Note: the PDK is modified. The flow below ran on ASAP7 with modified .lib files, in which the cells' delays, pin capacitances and power were randomly rescaled. The results are therefore not those of the original ASAP7. The other PDK files (.lef, .gds, wire RC) are unchanged.

$ cat config.mk
export PLATFORM = asap7
export DESIGN_NAME = alsu_pipe
export DESIGN_NICKNAME = d
export VERILOG_FILES = /design/src/rtl/alsu_pipe.sv
export SDC_FILE = /design/constraint.sdc
export NUM_CORES = 1
export LEC_CHECK = 0
export ABC_AREA = 1
export BUFFER_PORTS_ARGS = -buffer_cell BUFx2_ASAP7_75t_R
export CAP_MARGIN = 15
export CORE_UTILIZATION = 50
export CORNER = WC
export DETAILED_ROUTE_END_ITERATION = 10
export PLACE_DENSITY = 0.78
export SLEW_MARGIN = 20
export SYNTH_ARGS = -nofsm -noshare
export SYNTH_HDL_FRONTEND = slang
export SYNTH_SLANG_ARGS = --single-unit
export WC_NLDM_LIB_FILES = /design/modified/asap7sc7p5t_AO_RVT_SS_nldm_211120.lib /design/modified/asap7sc7p5t_INVBUF_RVT_SS_nldm_220122.lib /design/modified/asap7sc7p5t_OA_RVT_SS_nldm_211120.lib /design/modified/asap7sc7p5t_SIMPLE_RVT_SS_nldm_211120.lib /design/modified/asap7sc7p5t_SEQ_RVT_SS_nldm_220123.lib
$ cat constraint.sdc
# times in ps, capacitances in fF
create_clock -name CLK -period 478 [get_ports CLK]
set_input_delay 0 -clock CLK [delete_from_list [all_inputs] [get_ports CLK]]
set_output_delay 0 -clock CLK [all_outputs]
set_load 2 [all_outputs]
$ cat src/rtl/alsu_pipe.sv
// Parametrised ALSU with a valid/ready front end, a shift-add multiplier and an LED blink on invalid ops.
// Handles one operation at a time. in_ready is high only while the block is idle.
module alsu_pipe #(
    parameter int    WIDTH          = 4,
    parameter string INPUT_PRIORITY = "A",
    parameter string FULL_ADDER     = "ON",
    parameter int    BLINK_CYCLES   = 6,
    parameter int    LED_W          = 16
) (
    input  logic                 CLK,
    input  logic                 RST_n,
    input  logic                 in_valid,
    output logic                 in_ready,
    input  logic [WIDTH-1:0]     A,
    input  logic [WIDTH-1:0]     B,
    input  logic [2:0]           opcode,
    input  logic                 cin,
    input  logic                 serial_in,
    input  logic                 direction,
    input  logic                 red_op_A,
    input  logic                 red_op_B,
    input  logic                 bypass_A,
    input  logic                 bypass_B,
    output logic [2*WIDTH-1:0]   out,
    output logic                 out_valid,
    output logic                 err,
    output logic [LED_W-1:0]     leds
);

    localparam int OUT_W   = 2 * WIDTH;
    localparam bit PRIO_B  = (INPUT_PRIORITY == "B");
    localparam bit USE_CIN = (FULL_ADDER != "OFF");

    // One counter serves both the multiplier iterations and the blink sequence.
    localparam int CNT_MAX = (WIDTH > BLINK_CYCLES) ? WIDTH : BLINK_CYCLES;
    localparam int CNT_W   = $clog2(CNT_MAX);

    localparam logic [1:0] S_IDLE  = 2'd0;
    localparam logic [1:0] S_EXEC  = 2'd1;
    localparam logic [1:0] S_MUL   = 2'd2;
    localparam logic [1:0] S_ERROR = 2'd3;

    localparam logic [2:0] OP_AND    = 3'b000;
    localparam logic [2:0] OP_XOR    = 3'b001;
    localparam logic [2:0] OP_ADD    = 3'b010;
    localparam logic [2:0] OP_MULT   = 3'b011;
    localparam logic [2:0] OP_SHIFT  = 3'b100;
    localparam logic [2:0] OP_ROTATE = 3'b101;

    logic [1:0]       r_state;
    logic [WIDTH-1:0] r_a;
    logic [WIDTH-1:0] r_b;
    logic [2:0]       r_op;
    logic             r_cin;
    logic             r_si;
    logic             r_dir;
    logic             r_redA;
    logic             r_redB;
    logic             r_bypA;
    logic             r_bypB;
    logic [CNT_W-1:0] r_cnt;
    logic [OUT_W-1:0] r_prod;
    logic [OUT_W-1:0] r_mcand;

    logic             w_isBypass;
    logic             w_isInvalid;
    logic             w_carry;
    logic [WIDTH:0]   w_sum;
    logic [WIDTH-1:0] w_redOperand;
    logic [WIDTH-1:0] w_bypOperand;
    logic [OUT_W-1:0] w_addend;
    logic [OUT_W-1:0] w_prodNext;
    logic [OUT_W-1:0] w_execResult;

    assign in_ready = (r_state == S_IDLE);

    // Decode is evaluated on the raw inputs so the next state is known at the accept edge.
    assign w_isBypass  = bypass_A | bypass_B;
    assign w_isInvalid = (opcode[2:1] == 2'b11) ||
                         ((red_op_A | red_op_B) && (opcode[2:1] != 2'b00));

    assign w_carry      = USE_CIN ? r_cin : 1'b0;
    assign w_sum        = {1'b0, r_a} + {1'b0, r_b} + {{WIDTH{1'b0}}, w_carry};
    assign w_redOperand = (r_redA && r_redB) ? (PRIO_B ? r_b : r_a) : (r_redA ? r_a : r_b);
    assign w_bypOperand = (r_bypA && r_bypB) ? (PRIO_B ? r_b : r_a) : (r_bypA ? r_a : r_b);

    // Multiplier consumes the LSB of the shifting multiplier against a left-shifting multiplicand.
    assign w_addend   = r_b[0] ? r_mcand : '0;
    assign w_prodNext = r_prod + w_addend;

    always_comb begin
        w_execResult = '0;
        if (r_bypA || r_bypB) begin
            w_execResult = {{WIDTH{1'b0}}, w_bypOperand};
        end else begin
            case (r_op)
                OP_AND: begin
                    if (r_redA || r_redB)
                        w_execResult = {{(OUT_W-1){1'b0}}, &w_redOperand};
                    else
                        w_execResult = {{WIDTH{1'b0}}, r_a & r_b};
                end
                OP_XOR: begin
                    if (r_redA || r_redB)
                        w_execResult = {{(OUT_W-1){1'b0}}, ^w_redOperand};
                    else
                        w_execResult = {{WIDTH{1'b0}}, r_a ^ r_b};
                end
                OP_ADD: begin
                    w_execResult = {{(WIDTH-1){1'b0}}, w_sum};
                end
                OP_SHIFT: begin
                    if (r_dir)
                        w_execResult = {out[OUT_W-2:0], r_si};
                    else
                        w_execResult = {r_si, out[OUT_W-1:1]};
                end
                OP_ROTATE: begin
                    if (r_dir)
                        w_execResult = {out[OUT_W-2:0], out[OUT_W-1]};
                    else
                        w_execResult = {out[0], out[OUT_W-1:1]};
                end
                default: begin
                    w_execResult = out;
                end
            endcase
        end
    end

    always_ff @(posedge CLK or negedge RST_n) begin
        if (!RST_n) begin
            r_state   <= S_IDLE;
            r_a       <= '0;
            r_b       <= '0;
            r_op      <= '0;
            r_cin     <= 1'b0;
            r_si      <= 1'b0;
            r_dir     <= 1'b0;
            r_redA    <= 1'b0;
            r_redB    <= 1'b0;
            r_bypA    <= 1'b0;
            r_bypB    <= 1'b0;
            r_cnt     <= '0;
            r_prod    <= '0;
            r_mcand   <= '0;
            out       <= '0;
            out_valid <= 1'b0;
            err       <= 1'b0;
            leds      <= '0;
        end else begin
            out_valid <= 1'b0;
            case (r_state)
                S_IDLE: begin
                    if (in_valid) begin
                        r_a    <= A;
                        r_b    <= B;
                        r_op   <= opcode;
                        r_cin  <= cin;
                        r_si   <= serial_in;
                        r_dir  <= direction;
                        r_redA <= red_op_A;
                        r_redB <= red_op_B;
                        r_bypA <= bypass_A;
                        r_bypB <= bypass_B;
                        r_cnt  <= '0;
                        if (w_isBypass) begin
                            r_state <= S_EXEC;
                        end else if (w_isInvalid) begin
                            r_state <= S_ERROR;
                            out     <= '0;
                            leds    <= '1;
                            err     <= 1'b1;
                        end else if (opcode == OP_MULT) begin
                            r_state <= S_MUL;
                            r_prod  <= '0;
                            r_mcand <= {{WIDTH{1'b0}}, A};
                        end else begin
                            r_state <= S_EXEC;
                        end
                    end
                end
                S_EXEC: begin
                    out       <= w_execResult;
                    out_valid <= 1'b1;
                    r_state   <= S_IDLE;
                end
                S_MUL: begin
                    r_prod  <= w_prodNext;
                    r_mcand <= r_mcand << 1;
                    r_b     <= r_b >> 1;
                    r_cnt   <= r_cnt + CNT_W'(1);
                    if (r_cnt == CNT_W'(WIDTH - 1)) begin
                        out       <= w_prodNext;
                        out_valid <= 1'b1;
                        r_state   <= S_IDLE;
                    end
                end
                S_ERROR: begin
                    if (r_cnt == CNT_W'(BLINK_CYCLES - 1)) begin
                        leds    <= '0;
                        err     <= 1'b0;
                        r_state <= S_IDLE;
                    end else begin
                        leds  <= ~leds;
                        r_cnt <= r_cnt + CNT_W'(1);
                    end
                end
                default: begin
                    r_state <= S_IDLE;
                end
            endcase
        end
    end

endmodule

$ cat asap7_excerpts/config.mk
# Some lines of asap7/config.mk
# The design's config.mk overrides what is set with ?=.
export DONT_USE_CELLS          = *x1p*_ASAP7* *xp*_ASAP7*
export DONT_USE_CELLS          += SDF* ICG*
export IO_PLACER_H             ?= M4
export IO_PLACER_V             ?= M5
export PLACE_DENSITY ?= 0.60
export MIN_ROUTING_LAYER       ?= M2
export MIN_CLK_ROUTING_LAYER   ?= M4
export MAX_ROUTING_LAYER       ?= M7
$ cat asap7_excerpts/tech.lef
# Some lines of asap7/lef/asap7_tech_1x_201209.lef
LAYER M1
  TYPE ROUTING ;
  DIRECTION VERTICAL ;
  PITCH 0.036 ;
  WIDTH 0.018 ;
END M1
LAYER M2
  TYPE ROUTING ;
  DIRECTION HORIZONTAL ;
  WIDTH 0.018 ;
  PITCH 0.045 0.036 ;
END M2
LAYER M3
  TYPE ROUTING ;
  DIRECTION VERTICAL ;
  PITCH 0.036 ;
  WIDTH 0.018 ;
END M3
LAYER M4
  TYPE ROUTING ;
  DIRECTION HORIZONTAL ;
  PITCH 0.048 ;
  WIDTH 0.024 ;
END M4
LAYER M5
  TYPE ROUTING ;
  DIRECTION VERTICAL ;
  PITCH 0.048 ;
  WIDTH 0.024 ;
END M5
LAYER M6
  TYPE ROUTING ;
  DIRECTION HORIZONTAL ;
  PITCH 0.064 ;
  WIDTH 0.032 ;
END M6
LAYER M7
  TYPE ROUTING ;
  DIRECTION VERTICAL ;
  PITCH 0.064 ;
  WIDTH 0.032 ;
  TYPE ROUTING ;
  DIRECTION VERTICAL ;
END M7
# Some lines of asap7/lef/asap7sc7p5t_28_R_1x_220121a.lef
SITE asap7sc7p5t
  CLASS CORE ;
  SIZE 0.054 BY 0.270 ;
END asap7sc7p5t
$ cat asap7_excerpts/setRC.tcl
# Some lines of asap7/setRC.tcl
# Resistance in kohm and capacitance in fF, per um of wire. Final timing uses extracted values instead.
set_layer_rc -layer M2 -resistance 4.62311E-02 -capacitance 1.84542E-01
set_layer_rc -layer M3 -resistance 3.63251E-02 -capacitance 1.53955E-01
set_layer_rc -layer M4 -resistance 2.03083E-02 -capacitance 1.89434E-01
set_layer_rc -layer M5 -resistance 1.93005E-02 -capacitance 1.71593E-01
set_layer_rc -layer M6 -resistance 1.18619E-02 -capacitance 1.76146E-01
set_layer_rc -layer M7 -resistance 1.25311E-02 -capacitance 1.47030E-01
set_wire_rc -signal -resistance 3.23151E-02 -capacitance 1.73323E-01
set_wire_rc -clock -resistance 5.13971E-02 -capacitance 1.44549E-01
$ cat asap7_excerpts/modified/cells.lib
/* Modified .lib (not the original ASAP7 values) */
/* Excerpt of the modified library that the flow read. Cells: for some kinds of gate, the type with
   the most instances after synthesis (run 1). Some cells of the worst setup path after synthesis
   (run 1) are included. Delay tables are given for some arcs of that path, cut to the rows and
   columns near its slews and loads. Of an arc's conditions, only those that set its delay on the
   path are kept. Further tables are examples, with their first few index points only. Units and
   nominal conditions, the same in each file, are given once. Other cells, attributes and tables are
   omitted. */
/* /design/modified/asap7sc7p5t_AO_RVT_SS_nldm_211120.lib (modified) */
library (asap7sc7p5t_AO_RVT_SS_nldm_211120) {
  delay_model : table_lookup;
  capacitive_load_unit (1,ff);
  leakage_power_unit : "1pW";
  time_unit : "1ps";
  voltage_unit : "1V";
  input_threshold_pct_fall : 50;
  input_threshold_pct_rise : 50;
  nom_voltage : 0.63;
  output_threshold_pct_fall : 50;
  output_threshold_pct_rise : 50;
  slew_lower_threshold_pct_fall : 10;
  slew_lower_threshold_pct_rise : 10;
  slew_upper_threshold_pct_fall : 90;
  slew_upper_threshold_pct_rise : 90;
  lu_table_template (delay_template_7x7_x1) {
    variable_1 : input_net_transition;
    variable_2 : total_output_net_capacitance;
  }
  power_lut_template (power_template_7x7_x1) {
    variable_1 : input_transition_time;
    variable_2 : total_output_net_capacitance;
  }
  cell (AO21x1_ASAP7_75t_R) {
    area : 0.08748;
    leakage_power () {
      value : 1180.72;
    }
    pin (Y) {
      direction : output;
      function : "(A1 * A2) + (B)";
      timing () {
        related_pin : "A1";
        timing_sense : positive_unate;
        timing_type : combinational;
        cell_rise (delay_template_7x7_x1) {
          index_1 ("5, 10, 20");
          index_2 ("0.72, 1.44, 2.88");
          values ( \
            "13.4917, 16.3627, 21.6521", \
            "14.1821, 17.0548, 22.3434", \
            "15.5175, 18.3714, 23.6618" \
          );
        }
      }
      internal_power () {
        related_pin : "B";
        when : "(!A1 * !A2)";
        rise_power (power_template_7x7_x1) {
          index_1 ("5, 10");
          index_2 ("0.72, 1.44, 2.88");
          values ( \
            "0.0817417, 0.0844232, 0.0864725", \
            "0.0793739, 0.0821592, 0.0844022" \
          );
        }
      }
    }
    pin (A1) {
      direction : input;
      capacitance : 0.401315;
    }
    pin (A2) {
      direction : input;
      capacitance : 0.412037;
    }
    pin (B) {
      direction : input;
      capacitance : 0.41273;
    }
  }
}
/* /design/modified/asap7sc7p5t_INVBUF_RVT_SS_nldm_220122.lib (modified) */
library (asap7sc7p5t_INVBUF_RVT_SS_nldm_211120) {
  lu_table_template (delay_template_7x7_x1) {
    variable_1 : input_net_transition;
    variable_2 : total_output_net_capacitance;
  }
  cell (BUFx2_ASAP7_75t_R) {
    area : 0.0729;
    leakage_power () {
      value : 848.655;
    }
    pin (Y) {
      direction : output;
      function : "A";
      timing () {
        related_pin : "A";
        timing_sense : positive_unate;
        timing_type : combinational;
        cell_fall (delay_template_7x7_x1) {
          index_1 ("5, 10");
          index_2 ("1.44, 2.88");
          values ( \
            "22.4291, 26.1932", \
            "23.7672, 27.5193" \
          );
        }
      }
    }
    pin (A) {
      direction : input;
      capacitance : 0.481175;
    }
  }
  cell (INVx1_ASAP7_75t_R) {
    area : 0.04374;
    leakage_power () {
      value : 374.794;
    }
    pin (Y) {
      direction : output;
      function : "!A";
      timing () {
        related_pin : "A";
        timing_sense : negative_unate;
        timing_type : combinational;
        cell_fall (delay_template_7x7_x1) {
          index_1 ("20, 40, 80");
          index_2 ("0.72, 1.44");
          values ( \
            "13.8542, 17.9537", \
            "18.6814, 24.4748", \
            "25.1936, 33.5451" \
          );
        }
      }
    }
    pin (A) {
      direction : input;
      capacitance : 0.532465;
    }
  }
}
/* /design/modified/asap7sc7p5t_OA_RVT_SS_nldm_211120.lib (modified) */
library (asap7sc7p5t_OA_RVT_SS_nldm_211120) {
  lu_table_template (delay_template_7x7_x1) {
    variable_1 : input_net_transition;
    variable_2 : total_output_net_capacitance;
  }
  cell (OA21x2_ASAP7_75t_R) {
    area : 0.10206;
    leakage_power () {
      value : 1597.24;
    }
    pin (Y) {
      direction : output;
      function : "(A1 * B) + (A2 * B)";
    }
    pin (A1) {
      direction : input;
      capacitance : 0.430924;
    }
    pin (A2) {
      direction : input;
      capacitance : 0.456056;
    }
    pin (B) {
      direction : input;
      capacitance : 0.446551;
    }
  }
  cell (OAI21x1_ASAP7_75t_R) {
    area : 0.11664;
    pin (Y) {
      direction : output;
      function : "(!A1 * !A2) + (!B)";
      timing () {
        related_pin : "A2";
        timing_sense : negative_unate;
        timing_type : combinational;
        cell_rise (delay_template_7x7_x1) {
          index_1 ("5, 10");
          index_2 ("0.72, 1.44");
          values ( \
            "8.40986, 10.9969", \
            "9.16905, 11.7575" \
          );
        }
      }
    }
    pin (A1) {
      direction : input;
      capacitance : 0.863722;
    }
    pin (A2) {
      direction : input;
      capacitance : 0.734468;
    }
    pin (B) {
      direction : input;
      capacitance : 0.98075;
    }
  }
}
/* /design/modified/asap7sc7p5t_SIMPLE_RVT_SS_nldm_211120.lib (modified) */
library (asap7sc7p5t_SIMPLE_RVT_SS_nldm_211120) {
  lu_table_template (delay_template_7x7_x1) {
    variable_1 : input_net_transition;
    variable_2 : total_output_net_capacitance;
  }
  power_lut_template (power_template_7x7_x1) {
    variable_1 : input_transition_time;
    variable_2 : total_output_net_capacitance;
  }
  cell (AND2x2_ASAP7_75t_R) {
    area : 0.08748;
    leakage_power () {
      value : 880.799;
    }
    pin (Y) {
      direction : output;
      function : "(A * B)";
      timing () {
        related_pin : "A";
        timing_sense : positive_unate;
        timing_type : combinational;
        cell_rise (delay_template_7x7_x1) {
          index_1 ("5, 10");
          index_2 ("1.44, 2.88, 5.76");
          values ( \
            "15.5824, 18.7068, 24.2099", \
            "16.3676, 19.4905, 24.9974" \
          );
        }
      }
    }
    pin (A) {
      direction : input;
      capacitance : 0.434071;
    }
    pin (B) {
      direction : input;
      capacitance : 0.475676;
    }
  }
  cell (FAx1_ASAP7_75t_R) {
    area : 0.20412;
    leakage_power () {
      value : 1063.41;
    }
    pin (CON) {
      direction : output;
      function : "(!A * !B) + (!A * !CI) + (!B * !CI)";
      timing () {
        related_pin : "CI";
        timing_sense : negative_unate;
        timing_type : combinational;
        when : "(!A * B)";
        cell_rise (delay_template_7x7_x1) {
          index_1 ("10, 20, 40");
          index_2 ("0.72, 1.44, 2.88");
          values ( \
            "21.3963, 28.3435, 41.8945", \
            "23.3694, 30.3217, 43.9407", \
            "27.8561, 34.7046, 48.4619" \
          );
        }
      }
    }
    pin (SN) {
      direction : output;
      function : "(A * B * !CI) + (A * !B * CI) + (!A * B * CI) + (!A * !B * !CI)";
    }
    pin (A) {
      direction : input;
      capacitance : 1.14337;
    }
    pin (B) {
      direction : input;
      capacitance : 1.25104;
    }
    pin (CI) {
      direction : input;
      capacitance : 0.949348;
    }
  }
  cell (NAND2x1_ASAP7_75t_R) {
    area : 0.08748;
    leakage_power () {
      value : 489.552;
    }
    pin (Y) {
      direction : output;
      function : "(!A) + (!B)";
      timing () {
        related_pin : "B";
        timing_sense : negative_unate;
        timing_type : combinational;
        cell_fall (delay_template_7x7_x1) {
          index_1 ("10, 20, 40");
          index_2 ("0.72, 1.44, 2.88");
          values ( \
            "7.16625, 9.32352, 13.5818", \
            "9.14704, 11.6052, 15.8607", \
            "11.8069, 15.1825, 20.4965" \
          );
        }
      }
    }
    pin (A) {
      direction : input;
      capacitance : 0.628931;
    }
    pin (B) {
      direction : input;
      capacitance : 0.628622;
    }
  }
  cell (NOR2x1_ASAP7_75t_R) {
    area : 0.08748;
    leakage_power () {
      value : 554.537;
    }
    pin (Y) {
      direction : output;
      function : "(!A * !B)";
      timing () {
        related_pin : "A";
        timing_sense : negative_unate;
        timing_type : combinational;
        cell_rise (delay_template_7x7_x1) {
          index_1 ("5, 10");
          index_2 ("0.72, 1.44, 2.88");
          values ( \
            "9.34295, 12.4585, 18.6216", \
            "10.4365, 13.5751, 19.7636" \
          );
        }
      }
      internal_power () {
        related_pin : "B";
        rise_power (power_template_7x7_x1) {
          index_1 ("5, 10, 20");
          index_2 ("0.72, 1.44, 2.88");
          values ( \
            "0.193388, 0.196203, 0.197748", \
            "0.188203, 0.191579, 0.194403", \
            "0.18402, 0.186767, 0.190983" \
          );
        }
      }
    }
    pin (A) {
      direction : input;
      capacitance : 0.639339;
    }
    pin (B) {
      direction : input;
      capacitance : 0.649845;
    }
  }
  cell (OR3x1_ASAP7_75t_R) {
    area : 0.08748;
    leakage_power () {
      value : 468.679;
    }
    pin (Y) {
      direction : output;
      function : "(A) + (B) + (C)";
      timing () {
        related_pin : "A";
        timing_sense : positive_unate;
        timing_type : combinational;
        cell_fall (delay_template_7x7_x1) {
          index_1 ("20, 40");
          index_2 ("0.72, 1.44");
          values ( \
            "25.0715, 28.276", \
            "28.2868, 31.4714" \
          );
        }
      }
    }
    pin (A) {
      direction : input;
      capacitance : 0.477786;
    }
    pin (B) {
      direction : input;
      capacitance : 0.444486;
    }
    pin (C) {
      direction : input;
      capacitance : 0.444939;
    }
  }
  cell (TIEHIx1_ASAP7_75t_R) {
    area : 0.04374;
    leakage_power () {
      value : 0.631971;
    }
    pin (H) {
      direction : output;
      function : "1";
    }
  }
  cell (XOR2x2_ASAP7_75t_R) {
    area : 0.16038;
    leakage_power () {
      value : 2402.82;
    }
    pin (Y) {
      direction : output;
      function : "(A * !B) + (!A * B)";
      timing () {
        related_pin : "B";
        timing_sense : positive_unate;
        timing_type : combinational;
        when : "!A";
        cell_rise (delay_template_7x7_x1) {
          index_1 ("40, 80");
          index_2 ("1.44, 2.88");
          values ( \
            "40.344, 46.0936", \
            "48.3277, 54.19" \
          );
        }
      }
    }
    pin (A) {
      direction : input;
      capacitance : 0.813365;
    }
    pin (B) {
      direction : input;
      capacitance : 0.86511;
    }
  }
}
/* /design/modified/asap7sc7p5t_SEQ_RVT_SS_nldm_220123.lib (modified) */
library (asap7sc7p5t_SEQ_RVT_SS_nldm_220123) {
  lu_table_template (delay_template_7x7) {
    variable_1 : input_net_transition;
    variable_2 : total_output_net_capacitance;
  }
  power_lut_template (passive_power_template_7x1) {
    variable_1 : input_transition_time;
  }
  cell (DFFASRHQNx1_ASAP7_75t_R) {
    area : 0.37908;
    leakage_power () {
      value : 1761.93;
    }
    pin (QN) {
      direction : output;
      function : "IQN";
      timing () {
        related_pin : "CLK";
        timing_sense : non_unate;
        timing_type : rising_edge;
        cell_fall (delay_template_7x7) {
          index_1 ("5, 10, 20");
          index_2 ("0.72, 1.44, 2.88, 5.76");
          values ( \
            "74.7211, 83.4195, 96.6214, 115.733", \
            "76.425, 85.143, 98.3475, 117.446", \
            "79.8675, 88.5636, 101.773, 120.88" \
          );
        }
      }
    }
    pin (CLK) {
      direction : input;
      capacitance : 0.416623;
      internal_power () {
        when : "(!D * !RESETN * !SETN * !QN)";
        rise_power (passive_power_template_7x1) {
          index_1 ("5, 10");
          values ( \
            "0.152833, 0.151701" \
          );
        }
      }
    }
    pin (D) {
      direction : input;
      capacitance : 0.506699;
    }
    pin (RESETN) {
      direction : input;
      capacitance : 0.675864;
    }
    pin (SETN) {
      direction : input;
      capacitance : 0.985354;
    }
    ff (IQN,IQNN) {
      clear : "!SETN";
      clocked_on : "CLK";
      next_state : "!D";
      preset : "!RESETN";
    }
  }
}
Results with the modified .lib:
# Use of the excerpt's cells after synthesis (run 1)
[synth_cell_usage]
columns = ["cell_type", "n", "area_um2"]
rows = [
  ["INVx1", 77, 3.368],
  ["DFFASRHQNx1", 65, 24.640],
  ["NOR2x1", 64, 5.599],
  ["AO21x1", 63, 5.511],
  ["BUFx2", 42, 3.062],
  ["OA21x2", 31, 3.164],
  ["NAND2x1", 31, 2.712],
  ["OAI21x1", 21, 2.449],
  ["AND2x2", 19, 1.662],
  ["FAx1", 6, 1.225],
  ["XOR2x2", 5, 0.802],
  ["OR3x1", 5, 0.437],
  ["TIEHIx1", 1, 0.044],
  ["other types (23)", 92, 10.673],
  ["all cells", 522, 65.348],
]

# Worst setup path after synthesis (run 1), arc by arc
# No wires, ideal clock.
[synth_launch]
kind = "register to register"
launch_clk_at_ps = 0.0
[synth_path_arcs]
columns = ["cell_type", "arc", "edge_in_out", "input_transition_ps", "fanout", "load_cap_fF", "cell_delay_ps"]
rows = [
  ["DFFASRHQNx1", "CLK to QN", "rise to fall", 0.0, 4, 2.63, 92.6],
  ["BUFx3", "A to Y", "fall to fall", 53.4, 10, 5.61, 40.1],
  ["OR3x1", "A to Y", "fall to fall", 21.9, 1, 0.48, 24.3],
  ["BUFx2", "A to Y", "fall to fall", 9.8, 4, 2.26, 25.9],
  ["FAx1", "CI to CON", "fall to rise", 15.3, 3, 1.57, 30.6],
  ["INVx1", "A to Y", "rise to fall", 58.2, 1, 0.86, 22.9],
  ["OAI21x1", "A1 to Y", "fall to rise", 23.8, 3, 2.00, 16.2],
  ["INVx1", "A to Y", "rise to fall", 23.3, 1, 0.95, 16.1],
  ["FAx1", "CI to CON", "fall to rise", 16.3, 1, 0.87, 24.0],
  ["XOR2x2", "B to Y", "rise to rise", 45.0, 1, 0.63, 38.1],
  ["NAND2x1", "B to Y", "rise to fall", 14.3, 2, 1.42, 10.2],
  ["OA21x2", "B to Y", "fall to fall", 13.4, 1, 0.73, 14.4],
  ["OAI21x1", "A2 to Y", "fall to rise", 8.0, 1, 0.51, 8.1],
]
[synth_path_end]
arrival_ps = 363.6
t_required_ps = 446.9
setup_slack_ps = 83.2

Results with the modified .lib:
==> key figures, run 1 <==
Outcome
  – Outcome: completed

Global routing
  – Largest net degree at the start of global routing: 39
  – Global route overflow: 0
  – Global-route wire length before repair: 2160 um
  – Vias in the first global route: 4702
  – Global Route Usage Sum: 0.0929

Logic synthesis
  – Seq/Total Area, Yosys: 0.377
  – Syn Area/Cell: roughly 0.13 um2
  – Post-synth top area cell: DFFASRHQNx1
  – Fraction of registers with async set/reset: 1.00
  – Post-synthesis cell count: 522
  – Syn. warnings: 1
  – Top cell type's share of synthesized area: 0.377
  – Cell Area, Synth: 65.3 um2
  – Cell variety after synth: 36
  – #FFs+latches synth: 65
  – Synth area leaders: DFFASRHQNx1 38%, NOR2x1 8.6%, AO21x1 8.4%
  – Post-synth top flop: DFFASRHQNx1

Floorplan
  – Die width: 13.4 um
  – Rows: 42
  – I/O Pins: between 40 and 50
  – Die Area: around 180 um2
  – Core region area: 129 um2
  – Initial Utilization: 0.506
  – Die Y: around 13 um

Power and ir drop
  – Internal: about 0.00051 W
  – Leak: 366 nW
  – Pwr dens: 11400 nW/um2
  – Worst vdd ir: 4.63 mV
  – Sequential share of power: 0.248
  – Pwr Total: around 0.00089 W
  – Clock power share: 0.145
  – Sw Share: 0.425
  – Combinational share of power: 0.607
  – Net switching power figure: 0.000377 W

Placement
  – Post-DP HPWL: around 950 um
  – GPL Wtd Cong: 0.565
  – Placed insts: 668
  – Port bufs: between 40 and 50

Drt
  – Total number of vias: 4843
  – M3 WL: about 700 um
  – Via density: 6.45
  – Initial drt markers: 104
  – DRC violations left: 0
  – Antenna-violating nets left: 0
  – DR WL/cell: 1.74 um
  – M2 WL: 479 um
  – WL M4: 118 um
  – Final wirelength: 1310 um
  – Drt pass-1 iters: 4

Setup path
  – Worst reg-to-reg path cell count: 11
  – CP required: 523 ps
  – CP Launch Type: flop
  – CP Cell Sequence: BUFx3, OR3x1, FAx1, INVx1, OAI21x1, INVx1, FAx1, XOR2x2, NAND2x1, OA21x2, OAI21x1
  – Reg2reg start: r_b[0]
  – Worst reg2reg setup slack: 76 ps
  – Crit Path Max Fanout: 10
  – Slowest stage delay, CP: ~100 ps
  – WP data arrival: approximately 450 ps
  – Worst path bufs/invs: 3
  – Crit-path slowest cell: DFFASRHQNx1
  – Crit path max-delay family: flip-flops
  – R2R Path End: out[4]
  – Setup crit end kind: flop
  – Crit Path Class: reg2reg

Hold path
  – Min-delay src: cin
  – Min-Delay Endpoint: r_cin
  – Min-Delay Path Class: in2reg
  – WHS Path Cells: 5

Layout
  – Fraction of layout cells with a size suffix above 1: 0.312
  – Fin cells: 751
  – Final net count: 689
  – Leading cell type in the layout, fill and taps excluded: BUFx2
  – Area Overhead vs Synth: 18.8%
  – # diodes: 0
  – Commonest cells after routing, fill and taps aside: 115 x BUFx2, 77 x INVx1, 65 x DFFASRHQNx1, 65 x TIEHIx1, 64 x NOR2x1

Timing
  – Fmax: 2480 MHz
  – Final Max Slew Viols: 0
  – Unrepaired setup endpoints after global routing: false
  – Slew headroom: 0.356
  – Final Hold Fails: 0
  – Fin crit period: ~400 ps
  – Final setup TNS: 0 ps
  – Fin crit share: 0.842
  – Worst-margin pin slew: 206 ps
  – Setup violators final: 0
  – Hold_ws: about 3.3 ps
  – Clk_skew: 4.75 ps

Clock tree
  – Clk sinks: 65
  – Root buf cell: BUFx4
  – H-tree depth: 3
  – Longest Clk Path Bufs: 2
  – Worst-Skew Late Latency: 73 ps
  – CTS tree: done
  – Clock slew at reported path FFs: 27 ps
  – Post-CTS resize count: 0
  – Post-CTS Setup Bufs: 0
  – CTS Buf Count: 9

Flow run
  – # Max-Cap Violations: 0
## timing repair
| item | in CTS | in global routing |
|---|---|---|
| endpoints found under the hold margin | 84 | 3 |
| hold buffers | 64 | 3 |
| setup endpoints to repair | 0 | 0 |
## per-stage QoR
| stage | cell area (um2) | setup WS (ps) | util |
|---|---|---|---|
| floorplan | 68.1 | 83.2 | - |
| global placement | 70.3 | 88.6 | 0.544 |
| finish | 77.6 | 75.5 | 0.601 |
| CTS | 77.4 | 75.6 | 0.599 |
| global route | 77.6 | 59.4 | 0.601 |
| detailed placement | 70.3 | 81.4 | 0.544 |
## layer usage
layer	global-route usage	up-vias	part of all wire
M7	0	-	0
M4	0.0320	32	0.090
M3	0.194	278	0.52
M2	0.204	2668	0.37
M6	0	0	0
M5	0.0230	0	0.021
M1	-	1865	-
## registers in the layout, summed over array words and instances, names as in the netlist
| name | flops |
|---|---|
| r_si | 1 |
| r_prod | 8 |
| out_valid | 1 |
| r_redA | 1 |
| err | 1 |
| r_redB | 1 |
| leds | 16 |
| r_bypB | 1 |
| r_bypA | 1 |
| r_cnt | 3 |
| r_cin | 1 |
| r_b | 4 |
| out | 8 |
| r_dir | 1 |
| r_state | 2 |
| r_a | 4 |
| r_mcand | 8 |
| r_op | 3 |
## worst reg2reg max path: stages, from the launching register on
cell	delay, ps
DFFASRHQNx1	105
BUFx3	42
OR3x1	33
FAx1	35
INVx1	24
OAI21x1	18
INVx1	17
FAx1	25
XOR2x2	39
NAND2x1	11
OA21x2	15
OAI21x1	9
## cell type report
cell class	instances	area, um2
multi-input cells	320	32.8
fillers	674	51.6
flip-flops and latches	65	24.6
well taps	84	2.45
tie cells	65	2.84
clock buffers	15	2.39
clock inverters	1	0.0729
repair buffers	119	8.75
inverters	82	3.67
## how the worst max path moves through the flow
stage | start | endpoint | slack [ps] | depth (start not counted)
after global placement | r_b[0] | out[4] | 89 | 11
after floorplan | r_b[0] | out[4] | 83 | 12
final | r_b[0] | out[4] | 76 | 11
after global routing | r_b[0] | out[4] | 59 | 11
after CTS | r_b[0] | out[4] | 76 | 11
after detailed placement | r_b[0] | out[4] | 81 | 11
## synthesized netlist by cell type, types with 3 or more instances
| library cell | n |
|---|---|
| INVx1 | 77 |
| DFFASRHQNx1 | 65 |
| NOR2x1 | 64 |
| AO21x1 | 63 |
| BUFx2 | 42 |
| NAND2x1 | 31 |
| OA21x2 | 31 |
| OAI21x1 | 21 |
| AND2x2 | 19 |
| AOI21x1 | 17 |
| AND3x1 | 15 |
| BUFx3 | 11 |
| FAx1 | 6 |
| OAI22x1 | 6 |
| AO22x1 | 5 |
| AO32x1 | 5 |
| OA211x2 | 5 |
| OR3x1 | 5 |
| XOR2x2 | 5 |
| AOI211x1 | 4 |
| INVx2 | 4 |
| AO221x1 | 3 |
## power groups by stage
| stage | combinational [W] | clock, W | sequential, W |
|---|---|---|---|
| detailed placement | 0.000510 | 0 | 0.000221 |
| finish | 0.000539 | 0.000128 | 0.000220 |
| global route | 0.000570 | 0.000133 | 0.000224 |
| CTS | 0.000535 | 0.000129 | 0.000219 |
| floorplan | 0.000499 | 0 | 0.000207 |
| global placement | 0.000502 | 0 | 0.000219 |
## cell families after synthesis
group,Yosys count,share of synthesized area
AO/OA/AOI/OAI,163,0.267
AND/OR/NAND/NOR,144,0.200
buffers and inverters,136,0.120
flip-flops,65,0.377
adder cells (fa/ha/maj),7,0.0207
XOR/XNOR,6,0.0147
other,1,0.000669
Power figures use the tool's default switching activity.
==> run 2: changes to the inputs <==
==> constraint.sdc (replaced) <==
# times in ps, capacitances in fF
create_clock -name CLK -period 373 [get_ports CLK]
set_input_delay 0 -clock CLK [delete_from_list [all_inputs] [get_ports CLK]]
set_output_delay 0 -clock CLK [all_outputs]
set_load 2 [all_outputs]
Results with the modified .lib:
==> run 2 against run 1 <==
  * First-iteration DRC count down 27%
  * Clock-buffer cell count unchanged
  * Sequential power up 24%
  * Clock skew down 0.28 ps
  * Critical path depth unchanged
  * Sequential cell count unchanged
  * Hold slack better by 0.051 ps
  * Clock power down 9%
  * Wire length down 3.4%
  * Maximum frequency up 12%
  * Global-route usage down 0.38 points
  * Critical path type unchanged
  * Largest power group unchanged
  * Highest routed layer unchanged
==> key figures, run 2 (same netlist as run 1, synthesis figures left out) <==
Outcome
  – Outcome: completed

Layout
  – Final net count: about 700
  – Largest register FFs: 16
  – Leading cell type in the layout, fill and taps excluded: BUFx2
  – Fin cells: roughly 760
  – Commonest cells after routing, fill and taps aside: 117 x BUFx2, 76 x INVx1, 65 x DFFASRHQNx1, 65 x TIEHIx1, 64 x NOR2x1
  – Fraction of layout cells with a size suffix above 1: 0.325
  – Final core utilization: 0.603
  – Area Overhead vs Synth: 19.3%
  – Reg with most FFs: leds
  – # diodes: 0
  – Seq. cell area: roughly 25 um2
  – Area of the multi-input gates: 32.8 um2
  – Fillers: 676

Setup path
  – CP required: 417 ps
  – Crit Path Class: reg2reg
  – Reg2reg start: r_b[0]
  – WP data arrival: 405 ps
  – CP Launch Type: flop
  – Start point of the critical path: r_b[0]
  – Setup crit end kind: flop
  – Crit Path Max Fanout: 5

Timing
  – Fmax: 2770 MHz
  – Fin crit share: 0.967
  – Unrepaired setup endpoints after global routing: true
  – Final Hold Fails: 0
  – Hold_ws: ~3.3 ps
  – Worst-margin pin slew: 156 ps
  – Clk_skew: 4.47 ps
  – Setup violators final: 0
  – Final Max Slew Viols: 0
  – Fin crit period: 361 ps
  – Slew headroom: 0.511
  – Final worst setup slack: around 12 ps

Flow run
  – # Max-Cap Violations: 0

Drt
  – Via density: 6.40
  – Uppermost layer routed: M5
  – M3 WL: between 600 and 700 um
  – Final wirelength: 1270 um
  – Antenna-violating nets left: 0
  – WL M4: between 100 and 150 um
  – Drt pass-1 iters: 3
  – Initial drt markers: 76
  – DRC violations left: 0
  – Total number of vias: 4881
  – M2 WL: about 460 um
  – DR WL/cell: 1.66 um

Power and ir drop
  – Net switching power figure: 0.000480 W
  – Combinational share of power: 0.648
  – Internal: 0.000626 W
  – Sequential share of power: 0.246
  – Pwr dens: 14200 nW/um2
  – Sw Share: 0.434
  – Clock power share: 0.106
  – Worst vdd ir: 5.26 mV
  – Pwr Total: 0.00111 W
  – Leak: 367 nW

Clock tree
  – Root buf cell: BUFx4
  – CTS Buf Count: 9
  – Post-CTS resize count: 0
  – Clock slew at reported path FFs: 24 ps
  – CTS tree: done
  – Longest Clk Path Bufs: 2
  – Clk sinks: 65
  – H-tree depth: 3
  – Worst-Skew Late Latency: 71 ps

Placement
  – Placed insts: a little under 700
  – Post-DP HPWL: 955 um
  – Port bufs: 47
  – DP Worst Slack: 10.5 ps
  – GPL Wtd Cong: between 0.5 and 0.6

Global routing
  – Vias in the first global route: 4556
  – Largest net degree at the start of global routing: 37
  – Global-route wire length before repair: between 2000 and 2500 um
  – Global Route Usage Sum: 0.0891
  – Global route overflow: 0

Floorplan
  – Initial Utilization: 0.506
  – Core region area: 129 um2
  – Die Area: 180 um2
  – Die width: 13.4 um
  – Die Y: about 13 um
  – Rows: between 40 and 50
  – I/O Pins: 48

Hold path
  – Min-Delay Path Class: in2reg
  – Min-delay src: cin
-- run 2: cell types whose count changed in the layout (fill, tap and decap cells not counted), sizes merged --
cell / previous run / this run
BUF: 134 / 146
-- run 2: repair_timing --
item,4_1_cts,5_1_grt
setup endpoints to repair,0,3
endpoints found under the hold margin,70,4
hold buffers,64,4
setup buffers,0,2
-- run 2: metrics by stage --
stage	cell area, um2	TNS (ps)
after floorplan	68.2	-16.4
after global placement	71.2	0
after detailed placement	71.2	0
after CTS	77.5	0
after global routing	78.0	-1.31
final	78.0	0
-- run 2: worst paths after layout --
path                                   end  slack, ps  cells past startpoint
min in group asynchronous           out[1]         16                      6
worst min-delay path                 r_cin          3                      5
worst max register to register      out[3]         12                     11
max in group asynchronous       r_mcand[7]        306                      5
worst min register to register   r_prod[4]         67                      1
worst max-delay path                out[3]         12                     11
-- run 2: per-layer routing --
metal / vias up / global-route usage
M1: 1888 / -
M2: 2699 / 0.195
M3: 265 / 0.186
M4: 29 / 0.0331
M5: 0 / 0.0206
M6: 0 / 0
M7: - / 0
-- run 2: worst max-delay path: stages, from the launching register on --
cell	delay, ps
DFFASRHQNx1	109
INVx2	27
BUFx3	32
FAx1	27
AO21x1	22
AOI21x1	11
FAx1	41
INVx1	18
AND2x2	16
AO221x1	15
OAI21x1	7
AOI21x1	8
-- run 2: area by class of cell --
cell class / instances / share of cell area
multi-input cells: 320 / 0.421
clock inverters: 1 / 0.000935
repair buffers: 131 / 0.126
flip-flops and latches: 65 / 0.316
tie cells: 65 / 0.0365
clock buffers: 15 / 0.0208
inverters: 82 / 0.0473
well taps: 84 / 0.0314
-- run 2: power by group through the flow --
stage                     combinational, W  clock, W  sequential (W)
after floorplan                   0.000639         0        0.000265
after global placement            0.000667         0        0.000271
after detailed placement          0.000680         0        0.000274
after CTS                         0.000712  0.000118        0.000272
after global routing              0.000758  0.000124        0.000278
final                             0.000717  0.000117        0.000272
==> run 3: changes to the inputs <==
--- a/config.mk
+++ b/config.mk
@@ -12,6 +12,7 @@
 export CORNER = WC
 export DETAILED_ROUTE_END_ITERATION = 10
 export PLACE_DENSITY = 0.78
+export RECOVER_POWER = 50
 export SLEW_MARGIN = 20
 export SYNTH_ARGS = -nofsm -noshare
 export SYNTH_HDL_FRONTEND = slang
Results with the modified .lib:
==> run 3 against run 2 <==
  * Total power about the same
  * Sequential power about the same
  * Critical path depth unchanged
  * Clock power about the same
  * Utilization down 0.057 points
  * Cell area about the same
  * Hold slack worse by 0.12 ps
  * Critical path type unchanged
==> key figures, run 3 (same netlist as run 1, synthesis figures left out) <==
Timing
  – Fmax: 2760 MHz
  – Fin crit period: 362 ps
  – Clk_skew: approximately 4.4 ps
  – Final Hold Fails: 0
  – Hold_ws: approximately 3.2 ps
  – Fin crit share: 0.970
  – Final worst setup slack: approximately 11 ps
  – Final Max Slew Viols: 0
  – Setup violators final: 0
  – Unrepaired setup endpoints after global routing: true
  – Slew headroom: 0.382
  – Worst-margin pin slew: 198 ps

Global routing
  – Largest net degree at the start of global routing: 37
  – Vias in the first global route: 4556
  – Global Route Usage Sum: 0.0891
  – Global-route wire length before repair: 2090 um
  – Global route overflow: 0

Placement
  – Placed insts: between 600 and 700
  – GPL Wtd Cong: about 0.55
  – DP Worst Slack: 10.5 ps
  – Post-DP HPWL: 955 um
  – Port bufs: 47

Power and ir drop
  – Worst vdd ir: 5.25 mV
  – Pwr dens: 14200 nW/um2
  – Leak: 366 nW

Hold path
  – Min-Delay Path Class: in2reg

Setup path
  – CP Cell Sequence: INVx2, BUFx3, FAx1, AO21x1, AOI21x1, FAx1, INVx1, AND2x2, AO221x1, OAI21x1, AOI21x1
  – WP data arrival: 406 ps
  – Crit Path Max Fanout: 5
  – Crit Path Class: reg2reg
  – Crit-path slowest cell: DFFASRHQNx1
  – CP Launch Type: flop
  – Worst path bufs/invs: 3
  – Setup crit end kind: flop
  – CP required: 417 ps
  – Worst reg2reg setup slack: 11 ps
  – Crit path max-delay family: flip-flops
  – Slowest stage delay, CP: 109 ps

Drt
  – Via density: 6.38
  – M3 WL: 646 um
  – WL M4: 125 um
  – Total number of vias: 4868
  – DR WL/cell: 1.65 um
  – Drt pass-1 iters: 4
  – DRC violations left: 0
  – M2 WL: 461 um
  – Antenna-violating nets left: 0
  – Final wirelength: around 1300 um
  – Initial drt markers: 86

Layout
  – Fraction of layout cells with a size suffix above 1: 0.325
  – Leading cell type in the layout, fill and taps excluded: BUFx2
  – Fillers: 677
  – Final net count: approximately 700
  – Area Overhead vs Synth: 19.2%
  – Reg with most FFs: leds
  – Fin cells: 763
  – Largest register FFs: 16
  – # diodes: 0
  – Commonest cells after routing, fill and taps aside: 118 x BUFx2, 76 x INVx1, 65 x DFFASRHQNx1, 65 x TIEHIx1, 64 x NOR2x1

Floorplan
  – Die width: between 10 and 15 um
  – I/O Pins: 48
  – Core region area: around 130 um2
  – Rows: 42
  – Die Y: 13.4 um
  – Initial Utilization: 0.506
  – Die Area: 180 um2

Clock tree
  – Clk sinks: 65
  – Worst-Skew Late Latency: 71 ps
  – Longest Clk Path Bufs: 2
  – Clock slew at reported path FFs: 24 ps
  – Root buf cell: BUFx4
  – Post-CTS resize count: 0
  – CTS Buf Count: 9
  – H-tree depth: 3
  – CTS tree: done

Outcome
  – Outcome: completed

Flow run
  – # Max-Cap Violations: 0
-- run 3: worst paths after layout --
path	from	end	cells after the start
setup reg to reg	r_b[0]	out[3]	11
max in group asynchronous	RST_n	r_state[1]	6
setup / recovery	r_b[0]	out[3]	11
hold / removal	cin	r_cin	5
hold reg to reg	r_prod[4]	r_prod[4]	1
min in group asynchronous	RST_n	out[5]	5
-- run 3: final cells by class --
cell class / instances / area [um2] / share of cell area
tie: 65 / 2.84 / 0.0365
clock buffer: 15 / 1.62 / 0.0208
inverter: 82 / 3.69 / 0.0474
clock inverter: 1 / 0.0729 / 0.000936
tap: 84 / 2.45 / 0.0314
timing repair buffer: 131 / 9.77 / 0.125
multi-input combinational: 320 / 32.8 / 0.421
sequential: 65 / 24.6 / 0.316
-- run 3: stage by stage --
stage | utilization | power [W] | setup TNS [ps] | instance area (um2)
CTS | 0.600 | 0.00110 | 0 | 77.5
finish | 0.603 | 0.00111 | 0 | 77.9
global route | 0.603 | 0.00116 | -1.31 | 77.9
floorplan | - | 0.000904 | -16.4 | 68.2
global placement | 0.551 | 0.000938 | 0 | 71.2
detailed placement | 0.551 | 0.000954 | 0 | 71.2
-- run 3: metal layers --
| metal | share of wire | up-vias | global-route usage |
|---|---|---|---|
| M7 | 0 | - | 0 |
| M6 | 0 | 0 | 0 |
| M5 | 0.021 | 0 | 0.0206 |
| M4 | 0.099 | 29 | 0.0331 |
| M3 | 0.51 | 272 | 0.186 |
| M2 | 0.37 | 2679 | 0.195 |
| M1 | - | 1888 | - |
-- run 3: tightest hold or removal path, stage by stage --
cell	delay, ps
BUFx2	18
BUFx2	21
BUFx2	21
AO21x1	16
BUFx2	21
-- run 3: repair_timing --
action,in CTS,in global routing
endpoints found under the setup margin,0,3
hold buffers,64,4
setup buffers,0,2
endpoints found under the hold margin,70,4
-- run 3: where the power goes --
part	switching, W	total, W	internal (W)
clock network	0.0000545	0.000117	0.0000627
logic	0.000357	0.000716	0.000359
registers	0.0000676	0.000272	0.000204
total	0.000479	0.00111	0.000626
